File: src/rtl/alu_pkg.sv
// rtl/alu_pkg.sv - ALU control codes, aluop classes and funct constants shared by the issue stage
package alu_pkg;

  typedef logic [2:0] alu_ctrl_t;

  // ALU control codes consumed directly by the EX-stage ALU
  localparam alu_ctrl_t ALU_ADD = 3'b010;
  localparam alu_ctrl_t ALU_SUB = 3'b110;
  localparam alu_ctrl_t ALU_AND = 3'b000;
  localparam alu_ctrl_t ALU_OR  = 3'b001;
  localparam alu_ctrl_t ALU_SLT = 3'b111;
  localparam alu_ctrl_t ALU_X   = 3'b011;

  // A bubble is an add of 0+0 so the ALU reports zero=1 and a defined result
  localparam alu_ctrl_t ALU_BUBBLE = ALU_ADD;

  // Main-control op classes
  localparam logic [1:0] ALUOP_ADD   = 2'b00;
  localparam logic [1:0] ALUOP_SUB   = 2'b01;
  localparam logic [1:0] ALUOP_RTYPE = 2'b10;
  localparam logic [1:0] ALUOP_UNDEF = 2'b11;

  // R-type funct fields understood by the ALU
  localparam logic [5:0] FUNCT_ADD = 6'b100000;
  localparam logic [5:0] FUNCT_SUB = 6'b100010;
  localparam logic [5:0] FUNCT_AND = 6'b100100;
  localparam logic [5:0] FUNCT_OR  = 6'b100101;
  localparam logic [5:0] FUNCT_SLT = 6'b101010;

  function automatic logic is_undef(input alu_ctrl_t ctrl);
    return (ctrl == ALU_X);
  endfunction

endpackage

File: src/rtl/alu_ctrl_dec.sv
// rtl/alu_ctrl_dec.sv - combinational aluop/funct to ALU control decoder
module alu_ctrl_dec
  import alu_pkg::*;
(
  input  logic [1:0] aluop,
  input  logic [5:0] funct,
  output logic [2:0] alu_control
);

  // Map op class (and funct for R-type) to the ALU control code; unknowns map to ALU_X
  always_comb begin
    alu_control = ALU_X;
    case (aluop)
      ALUOP_ADD:   alu_control = ALU_ADD;
      ALUOP_SUB:   alu_control = ALU_SUB;
      ALUOP_RTYPE: begin
        case (funct)
          FUNCT_ADD: alu_control = ALU_ADD;
          FUNCT_SUB: alu_control = ALU_SUB;
          FUNCT_AND: alu_control = ALU_AND;
          FUNCT_OR:  alu_control = ALU_OR;
          FUNCT_SLT: alu_control = ALU_SLT;
          default:   alu_control = ALU_X;
        endcase
      end
      default:     alu_control = ALU_X;
    endcase
  end

endmodule

File: src/rtl/alu_issue_stage.sv
// rtl/alu_issue_stage.sv - ID/EX issue register for the ALU; optional operand forwarding under ALU_ISSUE_FWD_EN
module alu_issue_stage
  import alu_pkg::*;
#(
  parameter int WIDTH = 32,
  parameter int CNT_W = 32
) (
  input  logic             clk,
  input  logic             rst,
  input  logic             in_valid,
  input  logic [1:0]       aluop,
  input  logic [5:0]       funct,
  input  logic [WIDTH-1:0] rd1,
  input  logic [WIDTH-1:0] rd2,
  input  logic [WIDTH-1:0] imm,
  input  logic             alusrc,
  input  logic             stall,
  input  logic             flush,
  input  logic             illegal_clr,
`ifdef ALU_ISSUE_FWD_EN
  input  logic [4:0]       rs,
  input  logic [4:0]       rt,
  input  logic [4:0]       exmem_rd,
  input  logic             exmem_regwrite,
  input  logic [WIDTH-1:0] exmem_result,
`endif
  output logic             out_valid,
  output logic [WIDTH-1:0] alu_a,
  output logic [WIDTH-1:0] alu_b,
  output logic [2:0]       alu_control,
  output logic             illegal_op,
  output logic [CNT_W-1:0] issue_count
);

  logic [2:0]       dec_control;
  logic [WIDTH-1:0] op_a;
  logic [WIDTH-1:0] reg_b;
  logic [WIDTH-1:0] op_b;
  logic             accept;
  logic             illegal_set;

  alu_ctrl_dec u_dec (
    .aluop       (aluop),
    .funct       (funct),
    .alu_control (dec_control)
  );

`ifdef ALU_ISSUE_FWD_EN
  logic fwd_a;
  logic fwd_b;

  // Take the EX/MEM result when it writes the register being read; r0 is never forwarded
  always_comb begin
    fwd_a = exmem_regwrite && (exmem_rd != 5'd0) && (exmem_rd == rs);
    fwd_b = exmem_regwrite && (exmem_rd != 5'd0) && (exmem_rd == rt);
    op_a  = fwd_a ? exmem_result : rd1;
    reg_b = fwd_b ? exmem_result : rd2;
  end
`else
  // Operands come straight from the register file
  always_comb begin
    op_a  = rd1;
    reg_b = rd2;
  end
`endif

  // B mux: the immediate path bypasses forwarding entirely
  always_comb begin
    op_b        = alusrc ? imm : reg_b;
    accept      = !flush && !stall && in_valid;
    illegal_set = accept && is_undef(dec_control);
  end

  // Pipeline register: flush beats stall, stall beats accept, idle loads a bubble
  always_ff @(posedge clk or posedge rst) begin
    if (rst) begin
      out_valid   <= 1'b0;
      alu_a       <= '0;
      alu_b       <= '0;
      alu_control <= ALU_BUBBLE;
    end else if (flush) begin
      out_valid   <= 1'b0;
      alu_a       <= '0;
      alu_b       <= '0;
      alu_control <= ALU_BUBBLE;
    end else if (stall) begin
      out_valid   <= out_valid;
      alu_a       <= alu_a;
      alu_b       <= alu_b;
      alu_control <= alu_control;
    end else if (in_valid) begin
      out_valid   <= 1'b1;
      alu_a       <= op_a;
      alu_b       <= op_b;
      alu_control <= dec_control;
    end else begin
      out_valid   <= 1'b0;
      alu_a       <= '0;
      alu_b       <= '0;
      alu_control <= ALU_BUBBLE;
    end
  end

  // Sticky undefined-op flag; a new set in the same cycle overrides a clear
  always_ff @(posedge clk or posedge rst) begin
    if (rst) begin
      illegal_op <= 1'b0;
    end else if (illegal_set) begin
      illegal_op <= 1'b1;
    end else if (illegal_clr) begin
      illegal_op <= 1'b0;
    end
  end

  // Count accepted ops, wrapping silently
  always_ff @(posedge clk or posedge rst) begin
    if (rst) begin
      issue_count <= '0;
    end else if (accept) begin
      issue_count <= issue_count + CNT_W'(1);
    end
  end

endmodule

File: config.mk
export PLATFORM = asap7
export DESIGN_NAME = alu_issue_stage
export DESIGN_NICKNAME = d
export VERILOG_FILES = /design/src/rtl/alu_pkg.sv /design/src/rtl/alu_ctrl_dec.sv /design/src/rtl/alu_issue_stage.sv
export SDC_FILE = /design/constraint.sdc
export NUM_CORES = 1
export LEC_CHECK = 0
export ABC_AREA = 1
export BUFFER_PORTS_ARGS = -buffer_cell BUFx2_ASAP7_75t_R
export CORE_MARGIN = 1.2
export CORE_UTILIZATION = 57
export CORNER = WC
export DETAILED_ROUTE_END_ITERATION = 10
export PLACE_DENSITY = 0.85
export SLEW_MARGIN = 40
export SYNTH_ARGS = -nofsm -noshare
export SYNTH_HDL_FRONTEND = slang
export SYNTH_SLANG_ARGS = --single-unit
File: constraint.sdc
# times in ps, capacitances in fF
create_clock -name clk -period 1290 [get_ports clk]
set_input_delay 193.5 -clock clk [delete_from_list [all_inputs] [get_ports clk]]
set_output_delay 193.5 -clock clk [all_outputs]
set_load 0.5 [all_outputs]
==> results of run 1 <==
==> kinds of logic after synthesis <==
logic type / after synthesis / share of synthesized area
AO/OA/AOI/OAI: 120 / 0.155
XOR/XNOR: 24 / 0.0470
buffers and inverters: 212 / 0.151
flip-flops: 101 / 0.461
AND/OR/NAND/NOR: 138 / 0.186
other: 1 / 0.000526
==> power breakdown <==
group	internal, W	switching [W]	leakage (nW)	total (W)
logic	0.0000173	0.0000176	823	0.0000357
registers	0.0000521	0.00000421	201	0.0000565
clock network	0.0000145	0.0000259	29.0	0.0000404
total	0.0000839	0.0000477	1050	0.000133
==> metrics by stage <==
stage               hold slack [ps]  area (sq um)
floorplan                      79.7          87.5
global placement               83.3          98.8
detailed placement             85.0          99.4
CTS                            84.0           102
global route                   86.7           102
finish                         84.3           102
==> worst min-delay path by stage <==
stage | startpoint | end | slack [ps] | cells after the start
global route | alu_control[2]$_DFFE_PP0P_ | alu_control[2]$_DFFE_PP0P_ | 87 | 1
finish | alu_control[2]$_DFFE_PP0P_ | alu_control[2]$_DFFE_PP0P_ | 84 | 1
detailed placement | alu_control[2]$_DFFE_PP0P_ | alu_control[2]$_DFFE_PP0P_ | 85 | 1
floorplan | alu_control[2]$_DFFE_PP0P_ | alu_control[2]$_DFFE_PP0P_ | 80 | 1
global placement | alu_control[0]$_DFFE_PP0P_ | alu_control[0]$_DFFE_PP0P_ | 83 | 1
CTS | alu_control[2]$_DFFE_PP0P_ | alu_control[2]$_DFFE_PP0P_ | 84 | 1
==> cells in the mapped netlist (all sizes together) (4+ instances only) <==
cell / instances / area, sq um
INV: 119 / 5.45
DFFASRHQN: 101 / 38.3
BUF: 93 / 7.12
AO32: 64 / 7.46
AND2: 43 / 3.94
AO21: 40 / 3.50
NOR2: 37 / 3.88
XOR2: 24 / 3.91
AND3: 19 / 1.79
NAND2: 18 / 1.81
NAND3: 15 / 3.06
AOI21: 7 / 0.816
OAI21: 6 / 0.700
NOR3: 4 / 0.773
==> cell usage in the layout, fill, tap and decap left out, drive strengths merged, types with 4 or more instances in the layout <==
cell and instances:
AND2 43, AND3 19, AO21 40, AO32 64
AOI21 7, BUF 233, DFFASRHQN 101, INV 123
NAND2 18, NAND3 15, NOR2 37, NOR3 4
OAI21 6, TIEHI 101, XOR2 24
==> flip-flops by register name, summed over array words and instances, names as in the netlist <==
name,flops
out_valid,1
alu_a,32
alu_control,3
illegal_op,1
issue_count,32
alu_b,32
==> routing by layer <==
| metal | vias up | track usage |
|---|---|---|
| M5 | 0 | 0.0308 |
| M4 | 103 | 0.0408 |
| M3 | 541 | 0.203 |
| M7 | - | 0 |
| M2 | 3265 | 0.236 |
| M1 | 2235 | - |
| M6 | 0 | 0 |
==> cell type report <==
cell class / instances / share of cell area
clock inverters: 6 / 0.0102
well taps: 88 / 0.0250
flip-flops and latches: 101 / 0.374
inverters: 119 / 0.0539
repair buffers: 223 / 0.169
tie cells: 101 / 0.0431
multi-input cells: 282 / 0.314
clock buffers: 10 / 0.0107
==> metrics.yaml, run 1 <==
die:
  start_util: 0.584
  core_area_sq_um: 142
  die_height_microns: 14.5
  die_w_microns: 14.5
  pin_count: 212
  rows: 44
  die_area_sq_um: 209
timing:
  timing.fmax_mhz: 1960
  setup_ws_ps: 781
  period_share: 0.395
  post-route-min-period_ps: 509
  slew_violations: 0
  hold_viol_final: 0
  rsz0062_at_grt: "false"
  skew_ps: 8.15
  setup_violations: 0
  relSlewSlack: 0.447
  setup_tns_ps: 0
  max_slew.worst_pin.slew_ps: 177
routing:
  route.detailed.drc: 0
  antenna_left: 0
  postRouteWirelength_mm: 1.85
  via_per_inst: 6.61
  num_vias: 6144
  wl_m2_microns: 618
  drt_iter0_drc: 165
  wl_per_cell_microns: 1.98
  wl_m4_microns: 272
  drt-pass1-iter-count: 4
  top_layer: "M5"
  m3_length_microns: 863
global_route:
  grtUsageTotal: 0.104
  grt_overflow: 0
  grt_pass1_wl_mm: 2.82
  grt_pass1_vias: 5754
  grt_max_degree: 66
clock_tree:
  cts_buffer_depth: 2
  cts_buffers: 9
  post-cts-setup-buffers: 0
  root_buffer: "BUFx4"
  clkLatencyLatePin_ps: 98
  post_cts_resized: 0
  hold_buffers: 0
  htree_levels: 3
  clkTransAtPathRegs_ps: 48
  clock-sinks: 101
  cts_tree: "built"
power:
  power.density_mw_per_mm2: 1290
  p_leak_nw: 1050
  ir_drop_uv: 557
  finalPower_w: 0.000133
synthesis:
  async_flop_share: 1.00
  syn_inst: 596
  synth_ff_type: "DFFASRHQNx1"
  synth_cell_types: 34
  avgSynthCellArea_sq_um: 0.139
  ys_ff_latch: 101
  synth_area_sq_um: 83.1
  ys_seq_area_frac: 0.461
  yosysWarningCount: 1
critical_path:
  cpMaxStageDelayCell: "DFFASRHQNx1"
  path_class: "reg -> out"
  crit_chain: "INVx1, BUFx2"
  path_buf_inv: 2
  path_max_fanout: 4
  crit_family: "flip-flops"
  rr_startpoint: "issue_count[2]$_DFFE_PP0P_"
  cp.required_ps: 1097
  cp-startpoint: "issue_count[13]$_DFFE_PP0P_"
  crit_path_max_incr_delay_ps: 136
  worst-r2r-cell-count: 7
  end_kind: "primary output"
  start_kind: "register"
  r2r-end: "issue_count[25]$_DFFE_PP0P_"
  crit_path_end: "issue_count[13]"
  path_depth: 2
  rrSetupSlack_ps: 871
  worstPathArrival_ps: 315
final_layout:
  fin_cells: 930
  nets: 948
  multiInputGateArea_sq_um: 32.2
  final_util: 0.719
  drive_above_1_share: 0.405
  area_growth_pct: 23.3
  n_antenna_cell: 0
  ff_latch_area_sq_um: 38.3
  fill_cells: 681
place:
  place_congestion: 0.581
  placed_cells: 910
  port_buffers: 211
  hpwl_mm: 1.47
  place_ws_ps: 677
job:
  maxCapViolCount: 0
hold_path:
  hold_path.class: "reg -> reg"
status:
  outcome: "finished clean"
(Power assumes the default switching activity.)
==> inputs of run 2 (changes only) <==
--- a/config.mk
+++ b/config.mk
@@ -8,10 +8,10 @@
 export ABC_AREA = 1
 export BUFFER_PORTS_ARGS = -buffer_cell BUFx2_ASAP7_75t_R
 export CORE_MARGIN = 1.2
-export CORE_UTILIZATION = 57
+export CORE_UTILIZATION = 53
 export CORNER = WC
 export DETAILED_ROUTE_END_ITERATION = 10
-export PLACE_DENSITY = 0.85
+export PLACE_DENSITY = 0.8
 export SLEW_MARGIN = 40
 export SYNTH_ARGS = -nofsm -noshare
 export SYNTH_HDL_FRONTEND = slang
==> constraint.sdc (replaced) <==
# times in ps, capacitances in fF
create_clock -name clk -period 500 [get_ports clk]
set_input_delay 75 -clock clk [delete_from_list [all_inputs] [get_ports clk]]
set_output_delay 75 -clock clk [all_outputs]
set_load 0.5 [all_outputs]
==> metrics.yaml, run 2 (same netlist as run 1, synthesis figures left out) <==
timing:
  period_share: 0.828
  rsz0062_at_grt: "false"
  setup_violations: 0  # unchanged
  slew_violations: 0  # unchanged
  hold_viol_final: 0  # unchanged
  setup_tns_ps: 0  # unchanged
  skew_ps: 7.68  # -0.468 ps
  post-route-min-period_ps: 414
  relSlewSlack: 0.518  # +0.0705
  max_slew.worst_pin.slew_ps: 154  # -22.6 ps
  timing.fmax_mhz: 2410
critical_path:
  path_max_fanout: 8  # +4
  worstPathArrival_ps: 487  # +171 ps
  end_kind: "register"
  path_class: "reg -> reg"
  cp.required_ps: 573  # -524 ps
  start_kind: "register"
routing:
  num_vias: 6318  # +2.8%
  via_per_inst: 6.53  # -1.2%
  wl_per_cell_microns: 1.96  # -1.1%
  postRouteWirelength_mm: 1.90  # +2.9%
  wl_m4_microns: 252  # -7.4%
  drt-pass1-iter-count: 4  # unchanged
  m3_length_microns: 904  # +4.8%
  antenna_left: 0  # unchanged
  wl_m2_microns: 648  # +4.9%
  drt_iter0_drc: 155  # -6.1%
  route.detailed.drc: 0  # unchanged
clock_tree:
  cts_buffer_depth: 2  # unchanged
  clkLatencyLatePin_ps: 99  # about the same
  cts_buffers: 9  # unchanged
  post-cts-setup-buffers: 0  # unchanged
  cts_tree: "built"
  hold_buffers: 34  # +34
  post_cts_resized: 0  # unchanged
  root_buffer: "BUFx4"
  htree_levels: 3  # unchanged
  clkTransAtPathRegs_ps: 50  # +3 ps
  clock-sinks: 101  # unchanged
final_layout:
  area_growth_pct: 26.7
  drive_above_1_share: 0.429  # +0.0244
  ff_latch_area_sq_um: 38.3  # unchanged
  nets: 984  # +3.8%
  largestRegisters: "alu_a x32, alu_b x32, issue_count x32"
  n_antenna_cell: 0  # unchanged
  mostFrequentLayoutCell: "BUFx2"
  multiInputGateArea_sq_um: 32.2  # unchanged
  fill_cells: 729  # +7.0%
  layout_common_cells: "247 x BUFx2, 106 x INVx1, 101 x DFFASRHQNx1, 101 x TIEHIx1, 64 x AO32x1"
  fin_cells: 968  # +4.1%
hold_path:
  hold_path.class: "in -> async"
die:
  rows: 45  # +2.3%
  core_area_sq_um: 152  # +6.4%
  pin_count: 212  # unchanged
  die_area_sq_um: 223  # +6.3%
  die_w_microns: 14.9  # +3.1%
  die_height_microns: 14.9  # +3.1%
  start_util: 0.548  # -0.0352
power:
  ir_drop_uv: 1730  # +210%
  finalPower_w: 0.000346  # +160%
  p_leak_nw: 1090  # +3.1%
  power.density_mw_per_mm2: 3290  # +150%
global_route:
  grt_pass1_wl_mm: 2.99  # +6.3%
  grt_overflow: 0  # unchanged
  grtUsageTotal: 0.102  # -0.00178
  grt_pass1_vias: 5941  # +3.2%
  grt_max_degree: 65  # -1.5%
place:
  place_congestion: 0.551  # -5.1%
  hpwl_mm: 1.46  # -0.83%
  port_buffers: 211  # unchanged
  placed_cells: 914  # +0.44%
job:
  maxCapViolCount: 0  # unchanged
status:
  outcome: "finished clean"
==> run 2: worst max-delay path, cell delays in order (launching register included) <==
cell and delay [ps]:
DFFASRHQNx1 135, NOR2x2 46, NAND3x2 39, NOR2x2 45
AND3x2 47, NAND2x2 23, NOR2x1 30, NOR2x2 18
==> run 2: path summary, 6_finish.rpt <==
path                                            start                          end  slack (ps)  depth (start not counted)
max                        issue_count[2]$_DFFE_PP0P_  issue_count[25]$_DFFE_PP0P_          86                          7
min                                               rst        alu_b[22]$_DFFE_PP0P_           8                          3
max reg2reg                issue_count[2]$_DFFE_PP0P_  issue_count[25]$_DFFE_PP0P_          86                          7
min reg2reg                alu_control[0]$_DFFE_PP0P_   alu_control[0]$_DFFE_PP0P_          82                          1
max in group asynchronous                         rst         alu_a[1]$_DFFE_PP0P_         299                          6
min in group clk                                flush        out_valid$_DFFE_PP0P_          17                          3
==> run 2: metrics by stage <==
step / setup slack [ps] / area, sq um / hold slack (ps) / util
final: 85.9 / 105 / 7.80 / 0.695
after detailed placement: 77.2 / 99.8 / 83.4 / 0.658
after CTS: 86.5 / 104 / 5.90 / 0.689
after floorplan: 116 / 87.5 / 79.7 / -
after global routing: 72.6 / 105 / 2.28 / 0.695
after global placement: 81.8 / 99.3 / 83.6 / 0.655
==> run 2: area by class of cell <==
type                            instances  area share
Clock buffer                            9     0.00872
Clock inverter                          7      0.0116
Inverter                              119      0.0523
Multi-Input combinational cell        282       0.306
Sequential cell                       101       0.364
Tap cell                               90      0.0249
Tie cell                              101      0.0419
Timing Repair Buffer                  259       0.191
==> run 2: routing by layer <==
layer,share of wire,global-route usage
M2,0.34,0.233
M3,0.48,0.201
M4,0.13,0.0311
M5,0.049,0.0355
M6,0,0
M7,0,0
==> run 2: where the power goes <==
group          switching [W]  internal, W  leakage (nW)
logic              0.0000464    0.0000478           856
clock network      0.0000713    0.0000344          29.0
registers          0.0000111     0.000134           201
total               0.000129     0.000216          1090
